$ cat src/rtl/rr_count_arbiter.sv
// rtl/rr_count_arbiter.sv - round-robin arbiter guarding a shared WIDTH-bit up-counter
module rr_count_arbiter #(
    parameter int N        = 4,
    parameter int WIDTH    = 8,
    parameter int MAX_HOLD = 8
) (
    input  logic             clk,
    input  logic             rst,
    input  logic [N-1:0]     req,
    input  logic [N-1:0]     inc,
    input  logic [N-1:0]     clr,
    output logic [N-1:0]     gnt,
    output logic [2:0]       gnt_id,
    output logic             busy,
    output logic [WIDTH-1:0] count,
    output logic             wrap
);
    localparam int IW = $clog2(N);

    typedef enum logic {S_IDLE, S_GRANT} state_t;

    state_t           r_state;
    logic [IW-1:0]    r_ptr;
    logic [IW-1:0]    r_owner;
    logic [7:0]       r_hold;
    logic [N-1:0]     r_gnt;
    logic             r_busy;
    logic [WIDTH-1:0] r_count;
    logic             r_wrap;

    logic [IW-1:0]    w_sel;
    logic [IW-1:0]    w_cand;
    logic             w_found;
    logic             w_own_req;
    logic             w_own_inc;
    logic             w_own_clr;
    logic             w_release;
    logic [IW-1:0]    w_next_ptr;

    // Scan downward so the candidate closest to the pointer is written last and wins.
    always_comb begin
        w_sel   = '0;
        w_cand  = '0;
        w_found = 1'b0;
        for (int k = N - 1; k >= 0; k--) begin
            w_cand = IW'((int'(r_ptr) + k) % N);
            if (req[w_cand]) begin
                w_sel   = w_cand;
                w_found = 1'b1;
            end
        end
    end

    assign w_own_req  = req[r_owner];
    assign w_own_inc  = inc[r_owner];
    assign w_own_clr  = clr[r_owner];
    assign w_release  = !w_own_req || (r_hold == 8'(MAX_HOLD));
    assign w_next_ptr = (r_owner == IW'(N - 1)) ? '0 : r_owner + 1'b1;

    always_ff @(posedge clk or posedge rst) begin
        if (rst) begin
            r_state <= S_IDLE;
            r_ptr   <= '0;
            r_owner <= '0;
            r_hold  <= '0;
            r_gnt   <= '0;
            r_busy  <= 1'b0;
            r_count <= '0;
            r_wrap  <= 1'b0;
        end else begin
            r_wrap <= 1'b0;
            case (r_state)
                S_IDLE: begin
                    if (w_found) begin
                        r_gnt        <= '0;
                        r_gnt[w_sel] <= 1'b1;
                        r_owner      <= w_sel;
                        r_busy       <= 1'b1;
                        r_hold       <= 8'd1;
                        r_state      <= S_GRANT;
                    end
                end
                S_GRANT: begin
                    // Counter action is honoured even on the releasing edge.
                    if (w_own_req) begin
                        if (w_own_clr) begin
                            r_count <= '0;
                        end else if (w_own_inc) begin
                            r_count <= r_count + 1'b1;
                            r_wrap  <= &r_count;
                        end
                    end
                    if (w_release) begin
                        r_gnt   <= '0;
                        r_busy  <= 1'b0;
                        r_ptr   <= w_next_ptr;
                        r_state <= S_IDLE;
                    end else begin
                        r_hold <= r_hold + 8'd1;
                    end
                end
            endcase
        end
    end

    assign gnt    = r_gnt;
    assign gnt_id = 3'(r_owner);
    assign busy   = r_busy;
    assign count  = r_count;
    assign wrap   = r_wrap;
endmodule

$ cat config.mk
export PLATFORM = ihp-sg13g2
export DESIGN_NAME = rr_count_arbiter
export DESIGN_NICKNAME = d
export VERILOG_FILES = /design/src/rtl/rr_count_arbiter.sv
export SDC_FILE = /design/constraint.sdc
export NUM_CORES = 1
export LEC_CHECK = 0
export BUFFER_PORTS_ARGS = -buffer_cell sg13g2_buf_4
export CORE_ASPECT_RATIO = 1.2
export CORE_UTILIZATION = 35
export CTS_CLUSTER_DIAMETER = 60
export CTS_CLUSTER_SIZE = 7
export DETAILED_ROUTE_END_ITERATION = 8
export GPL_ROUTABILITY_DRIVEN = 1
export PLACE_DENSITY_LB_ADDON = 0.25
export SLEW_MARGIN = 5
export SYNTH_ARGS = -nofsm -noshare
export SYNTH_HDL_FRONTEND = slang
export SYNTH_SLANG_ARGS = --single-unit
$ cat constraint.sdc
create_clock -name clk -period 1.7 [get_ports clk]
set_input_delay 0.085 -clock clk [delete_from_list [all_inputs] [get_ports clk]]
set_output_delay 0.085 -clock clk [all_outputs]
set_load 0.1 [all_outputs]
Word-level counts from Yosys, hierarchy flattened

Index checks and enable logic that the tools add are counted.

Flip-flop bits (word level): 27
Input bits: 14
Output and inout bits: 17
Word-level logic and storage cells: 80

Add/subtract/negate cells: 6
Magnitude comparators: 7
Equal/unequal tests: 5
Mux-type cells: 43
Bitwise operators: 1
Reductions and logical operators: 10

Operators with widths:

| kind                                                       | count |
|---|---|
| two-way mux 8 bit                                          | 4 |
| two-way mux 1 bit                                          | 20 |
| less-than comparator 2 x 3 -> 1 bit, second input constant | 6 |
| adder 8 x 1 -> 8 bit, second input constant                | 2 |
| one-hot mux 8 bit (2 select lines)                         | 1 |
| binary-select mux 1 bit (select 2 bit)                     | 7 |
| two-way mux 2 bit                                          | 5 |
| equality test 8 x 4 -> 1 bit, second input constant        | 1 |
| two-way mux 4 bit                                          | 2 |
| one-hot mux 4 bit (2 select lines)                         | 1 |
| AND reduction 2 bit                                        | 4 |
| AND reduction 8 bit                                        | 1 |
| adder 2 x 1 -> 2 bit, second input constant                | 2 |
| adder 2 bit, second input constant                         | 2 |
| != test 2 bit, second input constant                       | 2 |
| one-hot mux 1 bit (2 select lines)                         | 2 |
| AND reduction 3 bit                                        | 1 |
| demux 1 bit (select 2 bit)                                 | 1 |
| equality test 2 bit, second input constant                 | 1 |
| >= comparator 2 x 1 -> 1 bit, second input constant        | 1 |
| != test 2 x 1 -> 1 bit, second input constant              | 1 |
| nonzero test 2 bit                                         | 1 |
| logical AND 1 bit                                          | 1 |
| zero test 1 bit                                            | 1 |
| other kinds (2)                                            | 2 |

Logic depth before layout (Yosys ltp)

Gate-level depths: netlist of the first run.

Depth in word-level cells: 13
Gate-level depth with buffers: 7
Gate-level depth less buffers: 5

Worst setup path after synthesis of the first run

Ideal clock, no wire load.

Kind: register to register
Start point: register r_owner[0]
End point: register r_count[6] (netlist: count[6])
Setup time: 0.120 ns
Data arrival time: 1.373 ns
Data required time: 1.580 ns
Path slack: 0.207 ns
Cell stages (with the launch flop): 7
Period minus slack after synthesis: 1.493 ns
Cell sequence: dfrbpq_1 > buf_16 > mux2_2 > nand4_1 > a21oi_1 > and2_1 > mux2_1

Longest elaborated chain between the ends: 4

RTL lines:

| item                                                             | RTL line | RTL |
|---|---|---|
| start: declaration                                               | 24       | `logic [IW-1:0] r_owner;` |
| start signal: assignment                                         | 77       | `r_owner <= w_sel;` |
| binary-select mux 1 bit (select 2 bit), on equally long branches | 55, 56   |  |
| two-way mux 1 bit, on equally long branches                      | 55, 56   |  |
| nonzero test 2 bit (no line)                                     | n/a      |  |
| AND reduction 3 bit (no line)                                    | n/a      |  |
| end signal: assignment                                           | 89       | `r_count <= r_count + 1'b1;` |
| end: declaration                                                 | 28       | `logic [WIDTH-1:0] r_count;` |

Several ways; a longest one is shown, not always the timed one. The select of a mux whose other input is x is not followed.
A chain may end at the register's enable or synchronous reset.

Worst setup path in the final report of the first run

Start point: register r_owner[0]
End point: register r_hold[3]

Longest elaborated chain between the ends: 6

RTL lines:

| item                                    | RTL line | RTL |
|---|---|---|
| binary-select mux 1 bit (select 2 bit)  | 54       | `assign w_own_req = req[r_owner];` |
| two-way mux 1 bit (not written as such) | 54       |  |
| zero test 1 bit                         | 57       | `assign w_release = !w_own_req \|\| (r_hold == 8'(MAX_HOLD));` |
| logical OR 1 bit                        | 57       |  |
| != test 2 bit (no line)                 | n/a      |  |
| AND reduction 2 bit (no line)           | n/a      |  |
| end signal: assignment                  | 99       | `r_hold <= r_hold + 8'd1;` |
| end: declaration                        | 25       | `logic [7:0] r_hold;` |

No other way between the ends. The select of a mux whose other input is x is not followed.

==> flow_summary_export.csv, run 1 <==
group,metric,value,unit
outcome,status,"complete, no violations",
global_route,antenna_found_initial,0,
pwr,ir_drop,7.65,mV
finish,area_delta_synth_final,16.5,%
finish,fin_nets,212,
logic_synthesis,synth.area.mux_share,0.0693,
clock_network,cts_resized,0,
floorplanning,die_w,116,um
detailed_routing,route.metal4.wl,167,um
critical_path,r2r_cells,6,
clock_network,cts_setup_buffers,0,
logic_synthesis,synthSimpleGateAreaFrac,0.223,
logic_synthesis,syn-num-nets,176,
finish,num-fill-cells,479,
critical_path,r2r_setup_slack,0.30,ns
detailed_routing,drc,0,
global_route,gr-total-overflow,0,
logic_synthesis,ys_types,31,
global_route,grt_max_degree,9,
floorplanning,initial_utilization,0.361,
sta,hold_viol_final,0,
clock_network,cts_tree,"built",
logic_synthesis,synth_top_cell_area_share,0.481,
detailed_routing,drt-total-wl,5030,um
clock_network,cts_hold_buf,0,
finish,drive_gt1_frac,0.203,
finish,antennaDiodeCount,0,
detailed_routing,drt-wirelength-per-cell,25.5,um
critical_path,path_class,"flip-flop to flip-flop",
detailed_routing,vias,1286,
placement,gp_congestion,0.504,
logic_synthesis,synth_largest_area_cell,"dfrbpq_1",
flow_run,max_cap_viol_count,0,
floorplanning,fp-row-count,25,
clock_network,cts_sinks,27,
min_path,min_path_type,"input pin to asynchronous set/reset pin",
clock_network,cts_max_path_buffers,2,
finish,fin_util,0.420,
detailed_routing,ant_nets,0,
logic_synthesis,synth-compound-area-share,0.139,
sta,tightest_slew,0.307,ns
global_route,grt_first_pass_wirelength,8210,um
clock_network,root_buffer,"buf_4",
detailed_routing,dr_wl_metal3,2140,um
sta,period_share,0.823,
detailed_routing,via_per_inst,6.53,
finish,stdcell_count,197,
logic_synthesis,avgSynthCellArea,17.0,um^2
critical_path,cp_max_fo,8,
detailed_routing,first_pass_iters,6,
pwr,p_leak,290,nW
logic_synthesis,netlist_area,2750,um^2
critical_path,cp_data_arrival_time,1.48,ns
critical_path,end_kind,"flip-flop",
floorplanning,taps,0,
sta,skew,0.00646,ns
critical_path,crit_required,1.78,ns
clock_network,cts_buffers,5,
sta,setup_viol_count_final,0,
sta,rsz0062_at_grt,"no",
sta,drv_fanout,0,
sta,maxSlewViolCount,0,
floorplanning,die_h,132,um
sta,period_needed,1.40,ns
placement,dp_hpwl,3920,um
logic_synthesis,ys_ff_latch,27,
clock_network,htreeDepth,2,
placement,dp_cells,191,
sta,fmax,715,MHz
logic_synthesis,yosys_warnings,1,
logic_synthesis,synth-xor-area-share,0.0317,
floorplanning,fp.coreArea,7620,um^2
global_route,grt_usage,0.0475,
logic_synthesis,ys_seq_area_frac,0.481,
clock_network,cts.clk_slew.worst_paths,0.05,ns
sta,setup_tns,0,ns
logic_synthesis,synthCells,162,
floorplanning,boundaryPins,31,
detailed_routing,drt-initial-drc-count,60,
critical_path,cp-start-kind,"flip-flop",
logic_synthesis,yosys-top-cells-area,"dfrbpq_1, a21o_1, nand3_1",
logic_synthesis,synth_comb_area_leader,"simple AND/OR/NAND/NOR gates",
detailed_routing,drt-metal2-wl,2720,um
sta,slew_headroom,0.878,
pwr,p_per_area,728,nW/um^2
critical_path,reg2reg_from,"r_owner[0]$_DFFE_PP0P_",
placement,port_buffers,29,
floorplanning,die_area,15300,um^2
global_route,grt_pass1_vias,1285,
clock_network,clkLatencyLatePin,0.20,ns
critical_path,r2r_end,"r_hold[3]$_DFFE_PP0P_",
-- synthesized netlist by cell type --
| cell | number |
|---|---|
| buf_1 | 3 |
| nand4_1 | 8 |
| a21o_1 | 11 |
| and2_1 | 6 |
| xnor2_1 | 1 |
| dfrbpq_1 | 27 |
| mux4_1 | 2 |
| or2_1 | 1 |
| nor2_1 | 11 |
| nor4_1 | 4 |
| xor2_1 | 5 |
| buf_16 | 1 |
| inv_1 | 12 |
| a21oi_1 | 8 |
| buf_4 | 1 |
| tielo | 1 |
| nand3_1 | 13 |
| nand2b_1 | 6 |
| mux2_1 | 3 |
| nand2_1 | 10 |
| a21oi_2 | 1 |
| and4_1 | 2 |
| a221oi_1 | 1 |
| nor2b_1 | 2 |
| o21ai_1 | 12 |
| and3_1 | 1 |
| nand2_2 | 1 |
| mux2_2 | 3 |
| nand3b_1 | 1 |
| a22oi_1 | 3 |
| nor2_2 | 1 |
-- registers in the layout (all words and copies together) (netlist names) --
signal	cells
r_hold	8
wrap	1
gnt	4
r_ptr	2
count	8
r_owner	2
r_state	1
busy	1
-- critical path, cell delays in order, from the launching register on --
cell	delay [ns]
dfrbpq_1	0.33
mux4_1	0.28
and2_1	0.20
buf_1	0.15
nand4_1	0.15
xor2_1	0.13
nor2_1	0.05
-- area by class of cell --
class,instances,area [um^2],area share
flip-flops and latches,27,1320,0.413
clock buffers,5,72.6,0.0227
inverters,12,65.3,0.0204
multi-input cells,117,1270,0.398
repair buffers,34,457,0.143
tie cells,1,7.26,0.00227
clock inverters,1,5.44,0.00170
-- layer usage --
metal,track usage,part of all wire,up-vias
Metal5,0,0,-
Metal2,0.126,0.54,590
Metal3,0.0709,0.43,29
Metal4,0.00125,0.033,0
Metal1,-,-,667
-- through the flow --
step	total power [mW]	hold WS, ns	setup slack [ns]	instance area (um^2)
after floorplan	1.92	0.278	0.207	2750
after CTS	2.35	0.210	0.300	3200
after detailed placement	2.10	0.305	0.319	3130
after global routing	2.46	0.215	0.216	3200
after global placement	2.09	0.293	0.364	3130
final	2.33	0.200	0.301	3200
-- cells in the final DEF (no fill, tap or decap), drive strengths merged --
| cell type | Yosys | layout |
|---|---|---|
| buf | 5 | 39 |
| dfrbpq | 27 | 27 |
| inv | 12 | 13 |
| nand3 | 13 | 13 |
| o21ai | 12 | 12 |
| nor2 | 12 | 12 |
| a21o | 11 | 11 |
| nand2 | 11 | 11 |
| a21oi | 9 | 9 |
| nand4 | 8 | 8 |
| nand2b | 6 | 6 |
| and2 | 6 | 6 |
| mux2 | 6 | 6 |
| xor2 | 5 | 5 |
| nor4 | 4 | 4 |
| a22oi | 3 | 3 |
| mux4 | 2 | 2 |
| and4 | 2 | 2 |
| nor2b | 2 | 2 |
| a221oi | 1 | 1 |
| xnor2 | 1 | 1 |
| or2 | 1 | 1 |
| and3 | 1 | 1 |
| nand3b | 1 | 1 |
| tielo | 1 | 1 |
-- cell families (layout without fill, tap and decap cells) --
family                    Yosys count  in the layout
buffers and inverters              17             52
DFF                                27             27
xor gates and xnor gates            6              6
muxes                               8              8
and+or+nand+nor                    67             67
AOI/OAI and AO/OA                  36             36
other                               1              1
-- worst max path at each step --
stage	start	end	slack (ns)	cells after the start
floorplan	r_owner[0]$_DFFE_PP0P_	count[6]$_DFFE_PP0P_	0.21	6
global placement	r_owner[0]$_DFFE_PP0P_	r_hold[3]$_DFFE_PP0P_	0.36	6
detailed placement	r_owner[0]$_DFFE_PP0P_	r_hold[3]$_DFFE_PP0P_	0.32	6
CTS	r_owner[0]$_DFFE_PP0P_	r_hold[3]$_DFFE_PP0P_	0.30	6
global route	r_owner[0]$_DFFE_PP0P_	r_hold[3]$_DFFE_PP0P_	0.22	6
finish	r_owner[0]$_DFFE_PP0P_	r_hold[3]$_DFFE_PP0P_	0.30	6
-- report_power, final --
part	switching (mW)	total, mW	internal (mW)
Combinational	0.582	0.899	0.317
Sequential	0.119	1.19	1.07
Clock	0.135	0.246	0.111
Total	0.836	2.33	1.50
(Power assumes the default switching activity.)
==> inputs of run 2 (changes only) <==
--- a/config.mk
+++ b/config.mk
@@ -5,6 +5,7 @@
 export SDC_FILE = /design/constraint.sdc
 export NUM_CORES = 1
 export LEC_CHECK = 0
+export ABC_AREA = 1
 export BUFFER_PORTS_ARGS = -buffer_cell sg13g2_buf_4
 export CORE_ASPECT_RATIO = 1.2
 export CORE_UTILIZATION = 35
==> constraint.sdc (replaced) <==
create_clock -name clk -period 1.2 [get_ports clk]
set_input_delay 0.06 -clock clk [delete_from_list [all_inputs] [get_ports clk]]
set_output_delay 0.06 -clock clk [all_outputs]
set_load 0.1 [all_outputs]
==> run 2 against run 1 <==
Net effect:
- sequential share of layout area decreased by 5.3 points
- cell area grew 16%
- total power grew 100%
- critical path type unchanged
- critical endpoint is now count[1]$_DFFE_PP0P_
- largest power group is now combinational cells
==> flow_summary_export.csv, run 2 <==
group,metric,value,unit
detailed_routing,drt-total-wl,5330,um
detailed_routing,drt-initial-drc-count,114,
pwr,p_leak,307,nW
pwr,total_power,4.67,mW
placement,gp_congestion,0.454,
detailed_routing,first_pass_iters,4,
logic_synthesis,synth_largest_area_cell,"dfrbpq_1",
clock_network,clkLatencyLatePin,0.20,ns
detailed_routing,via_per_inst,5.34,
logic_synthesis,yosys_warnings,1,
critical_path,end_kind,"flip-flop",
global_route,grt_pass1_vias,1512,
logic_synthesis,synth.most_common_cell,"nand2_1",
detailed_routing,dr_wl_metal3,2330,um
detailed_routing,route.metal4.wl,122,um
sta,period_share,0.909,
clock_network,cts_hold_buf,0,
critical_path,cp_max_fo,8,
logic_synthesis,ys_top_cells_by_count,"nand2_1, dfrbpq_1, inv_1, nor2_1",
sta,setup_ws,0.109,ns
critical_path,crit_required,1.27,ns
clock_network,cts_sinks,27,
global_route,gr-total-overflow,0,
finish,num-fill-cells,537,
floorplanning,initial_utilization,0.366,
finish,drive_gt1_frac,0.265,
sta,period_needed,1.09,ns
floorplanning,fp-row-count,26,
clock_network,cts.clk_slew.worst_paths,0.05,ns
min_path,min_path_type,"input pin to asynchronous set/reset pin",
logic_synthesis,synth_top_cell_area_share,0.433,
logic_synthesis,yosys-top-cells-area,"dfrbpq_1, nand2_1, nor2_1",
finish,area_delta_synth_final,21.1,%
sta,maxSlewViolCount,0,
global_route,grt_first_pass_wirelength,8810,um
global_route,use_metal3,0.0732,
clock_network,htreeDepth,2,
critical_path,path_class,"flip-flop to flip-flop",
logic_synthesis,avgSynthCellArea,13.6,um^2
logic_synthesis,synthCells,224,
placement,port_buffers,29,
sta,skew,0.00863,ns
placement,post-place-ws,-0.00920,ns
logic_synthesis,ys_types,30,
global_route,grt_max_degree,9,
detailed_routing,drt-wirelength-per-cell,19.1,um
floorplanning,fp.coreArea,8350,um^2
pwr,ir_drop,8.32,mV
finish,antennaDiodeCount,0,
global_route,busiest_layer,"Metal2",
floorplanning,die_area,16500,um^2
floorplanning,taps,0,
placement,dp_hpwl,4270,um
sta,drv_fanout,0,
global_route,grt_use_metal2,0.113,
floorplanning,die_w,120,um
logic_synthesis,ys_seq_area_frac,0.433,
floorplanning,boundaryPins,31,
pwr,p_per_area,1260,nW/um^2
finish,most-common-layout-cells,"nand2_1, buf_4, inv_1, nor2_1, dfrbpq_1",
sta,slew_headroom,0.914,
detailed_routing,drc,0,
sta,tightest_slew,0.216,ns
clock_network,root_buffer,"buf_4",
logic_synthesis,netlist_area,3060,um^2
global_route,antenna_found_initial,0,
sta,rsz0062_at_grt,"no",
outcome,status,"complete, no violations",
placement,placed_cell_area,3510,um^2
clock_network,cts_tree,"built",
sta,setup_tns,0,ns
logic_synthesis,synthFlopType,"dfrbpq_1",
sta,holdWs,0.139,ns
detailed_routing,drt-metal2-wl,2880,um
detailed_routing,ant_nets,0,
logic_synthesis,syn-num-nets,238,
finish,design_area,3700,um^2
sta,hold_viol_final,0,
critical_path,cp_data_arrival_time,1.16,ns
critical_path,cp-start-kind,"flip-flop",
clock_network,cts_buffers,5,
finish,final_common_cell,"nand2_1",
logic_synthesis,ys_ff_latch,27,
flow_run,max_cap_viol_count,0,
global_route,grt_usage,0.0459,
floorplanning,die_h,137,um
sta,fmax,917,MHz
detailed_routing,vias,1489,
clock_network,cts_max_path_buffers,2,
finish,fin_nets,293,
sta,setup_viol_count_final,0,
global_route,metal4_usage,0.000822,
==> run 2: cell count changes in the layout (fill, tap and decap cells not counted), sizes merged, moves of 6 or more <==
| cell | previous run | this run |
|---|---|---|
| a21oi | 9 | 20 |
| a21o | 11 | 1 |
| inv | 13 | 29 |
| mux2 | 6 | 0 |
| nand2 | 11 | 60 |
| buf | 39 | 60 |
| nor2 | 12 | 27 |
| nand4 | 8 | 0 |
==> run 2: metrics by stage <==
stage          utilization  instances
3_5_place_dp         0.420        266
2_1_floorplan            -        224
5_1_grt              0.443        279
3_3_place_gp         0.420        266
6_report             0.443        279
4_1_cts              0.430        273
==> run 2: cells by family (layout without fill, tap and decap cells) <==
logic type | count (synthesis) | after routing | synth area share
AOI/OAI and AO/OA | 39 | 39 | 0.123
xor gates and xnor gates | 5 | 5 | 0.0238
buffers and inverters | 34 | 89 | 0.103
DFF | 27 | 27 | 0.433
other | 1 | 1 | 0.00238
and+or+nand+nor | 118 | 118 | 0.315
==> run 2: repair_timing <==
action | in CTS | in global routing
endpoints found under the setup margin | 2 | 20
pin swaps | 0 | 1
cloned | 0 | 0
setup buffers | 0 | 6
gates resized for setup | 1 | 12
==> run 2: worst max-delay path, stage by stage, from the launching register on <==
cell      delay (ns)
dfrbpq_2        0.22
buf_8           0.09
inv_8           0.03
a21oi_1         0.07
o21ai_1         0.10
nand2_1         0.09
nand2_2         0.06
a21oi_2         0.09
buf_8           0.10
nand2_1         0.06
a22oi_1         0.07
==> run 2: cell type report <==
| class | instances | area [um^2] | share of cell area |
|---|---|---|---|
| inverter | 28 | 178 | 0.0480 |
| multi-input combinational | 162 | 1440 | 0.390 |
| tie | 1 | 7.26 | 0.00196 |
| timing repair buffer | 54 | 655 | 0.177 |
| clock buffer | 6 | 79.8 | 0.0216 |
| clock inverter | 1 | 5.44 | 0.00147 |
| sequential | 27 | 1330 | 0.360 |
==> run 2: power breakdown <==
| group | switching [mW] | total [mW] | internal [mW] |
|---|---|---|---|
| Sequential | 0.184 | 1.85 | 1.66 |
| Combinational | 1.61 | 2.46 | 0.854 |
| Clock | 0.199 | 0.365 | 0.166 |
==> run 2: path summary, 6_finish.rpt <==
kind	from	end	slack, ns	depth (start not counted)
worst max-delay path	r_owner[0]$_DFFE_PP0P_	count[1]$_DFFE_PP0P_	0.11	10
worst min-delay path	rst	r_hold[7]$_DFFE_PP0P_	0.14	2
worst max register to register	r_owner[0]$_DFFE_PP0P_	count[1]$_DFFE_PP0P_	0.11	10
worst min register to register	gnt[1]$_DFFE_PP0P_	gnt[1]$_DFFE_PP0P_	0.30	2
max in group asynchronous	rst	count[6]$_DFFE_PP0P_	0.68	4
min in group clk	inc[3]	wrap$_DFF_PP0_	0.22	4
==> run 2: routing by layer <==
layer	vias to the layer above	share of wire
Metal1	837	-
Metal5	-	0
Metal3	22	0.44
Metal4	0	0.023
Metal2	630	0.54
==> inputs of run 3 (changes only) <==
==> constraint.sdc (replaced) <==
create_clock -name clk -period 1.4 [get_ports clk]
set_input_delay 0.07 -clock clk [delete_from_list [all_inputs] [get_ports clk]]
set_output_delay 0.07 -clock clk [all_outputs]
set_load 0.1 [all_outputs]
==> run 3 against run 2 <==
Net effect:
- largest cell class unchanged
- hold slack improved by 0.073 ns
- count of clock-buffer cells in the layout rose by 1
- clock skew shrank 0.00098 ns
- sequential power is 14% lower
- worst setup slack improved by 0.031 ns
- combinational power fell by 23%
- die area unchanged
- clock power decreased by 11%
- non-clock buffer count decreased by 13
- routed wire length down 3.4%
- fmax decreased by 13%
- critical path depth up 1
==> flow_summary_export.csv, run 3 (same netlist as run 2, synthesis figures left out) <==
group,metric,value,unit
outcome,status,"complete, no violations",
sta,rsz0062_at_grt,"no",
pwr,p_leak,314,nW
floorplanning,boundaryPins,31,
detailed_routing,first_pass_iters,4,
finish,area_delta_synth_final,15.3,%
detailed_routing,dr_wl_metal3,2320,um
critical_path,crit_buf_inv,1,
critical_path,cp-start-kind,"flip-flop",
placement,port_buffers,29,
pwr,p_per_area,1080,nW/um^2
critical_path,cp_data_arrival_time,1.35,ns
global_route,grt_pass1_vias,1415,
min_path,min_path_type,"input pin to flip-flop",
floorplanning,initial_utilization,0.366,
detailed_routing,route.metal4.wl,1,um
floorplanning,fp-row-count,26,
pwr,total_power,3.82,mW
global_route,grt_usage,0.0434,
flow_run,max_cap_viol_count,0,
floorplanning,die_h,137,um
sta,setup_viol_count_final,0,
floorplanning,die_w,120,um
floorplanning,die_area,16500,um^2
sta,maxSlewViolCount,0,
placement,gp_congestion,0.459,
floorplanning,taps,0,
detailed_routing,drt-wirelength-per-cell,19.3,um
clock_network,cts_hold_buf,0,
sta,drv_fanout,0,
critical_path,cp_max_fo,7,
detailed_routing,vias,1444,
global_route,grt_first_pass_wirelength,8180,um
detailed_routing,via_per_inst,5.41,
floorplanning,fp.coreArea,8350,um^2
sta,skew,0.00765,ns
finish,most-common-layout-cells,"nand2_1, buf_4, inv_1, dfrbpq_1, nor2_1",
placement,dp_hpwl,4090,um
critical_path,crit_required,1.49,ns
min_path,holdPathStages,4,
clock_network,root_buffer,"buf_4",
critical_path,slowest_stage,"dfrbpq_1",
critical_path,r2r_cells,11,
sta,period_needed,1.26,ns
critical_path,crit_top_cell,"nand2_1",
critical_path,critical_path.top_delay_family,"simple AND/OR/NAND/NOR gates",
clock_network,cts_max_path_buffers,2,
critical_path,worst-path-stages,11,
sta,fmax,794,MHz
critical_path,end_kind,"flip-flop",
clock_network,cts_tree,"built",
clock_network,cts_buffers,5,
clock_network,cts_setup_buffers,0,
global_route,gr-total-overflow,0,
detailed_routing,drt-total-wl,5150,um
critical_path,path_class,"flip-flop to flip-flop",
clock_network,clkLatencyLatePin,0.20,ns
detailed_routing,drt-metal2-wl,2830,um
finish,fin_nets,280,
finish,final_common_cell,"nand2_1",
global_route,antenna_found_initial,0,
clock_network,cts_resized,0,
sta,period_share,0.899,
critical_path,crit_chain,"buf_2, xnor2_1, nor2_1, nor2_1, nand2_1, nand2_1, nand2_1, nand2_1, nor2b_1, nand2_1, nand2_1",
detailed_routing,drt-initial-drc-count,66,
detailed_routing,ant_nets,0,
pwr,ir_drop,9.45,mV
finish,drive_gt1_frac,0.206,
global_route,grt_max_degree,9,
clock_network,cts.clk_slew.worst_paths,0.06,ns
clock_network,cts_sinks,27,
sta,slew_headroom,0.904,
sta,setup_tns,0,ns
critical_path,cpPeakStageDelay,0.27,ns
sta,tightest_slew,0.240,ns
finish,antennaDiodeCount,0,
sta,hold_viol_final,0,
clock_network,htreeDepth,2,
detailed_routing,drc,0,
run 3: worst paths after layout:
| check | start | to | slack [ns] |
|---|---|---|---|
| max | r_ptr[0]$_DFFE_PP0P_ | gnt[2]$_DFFE_PP0P_ | 0.14 |
| min | inc[3] | wrap$_DFF_PP0_ | 0.21 |
| max reg2reg | r_ptr[0]$_DFFE_PP0P_ | gnt[2]$_DFFE_PP0P_ | 0.14 |
| min reg2reg | r_hold[2]$_DFFE_PP0P_ | r_hold[2]$_DFFE_PP0P_ | 0.30 |
| max in group asynchronous | rst | r_state$_DFF_PP0_ | 0.97 |
| min in group asynchronous | rst | count[0]$_DFFE_PP0P_ | 0.33 |
run 3: area by class of cell:
type / count / area (um^2)
fill: 542 / 4830
clock inverter: 1 / 5.44
clock buffer: 7 / 87.1
multi-input combinational: 162 / 1410
timing repair buffer: 41 / 512
sequential: 27 / 1320
tie: 1 / 7.26
inverter: 28 / 176
run 3: tightest hold or removal path: stages:
cell     delay [ns]
buf_4          0.06
o21ai_1        0.08
and2_1         0.11
nor4_1         0.06
run 3: per-layer routing:
layer	track usage	up-vias	part of all wire
Metal1	-	811	-
Metal2	0.105	631	0.55
Metal3	0.0712	2	0.45
Metal4	0	0	0.00019
Metal5	0	-	0
run 3: where the power goes:
part           internal (mW)  switching (mW)  total, mW
Combinational          0.594            1.31       1.90
Sequential              1.41           0.179       1.59
Clock                  0.151           0.175      0.326
Total                   2.16            1.66       3.82
run 3: stage by stage:
stage	util	area, um^2	std cells	hold WS (ns)	setup WS [ns]
floorplan	-	3060	224	0.271	0.0280
global placement	0.411	3430	259	0.287	0.169
detailed placement	0.411	3430	259	0.288	0.161
CTS	0.422	3520	267	0.208	0.141
global route	0.422	3520	267	0.217	0.00874
finish	0.422	3520	267	0.211	0.141
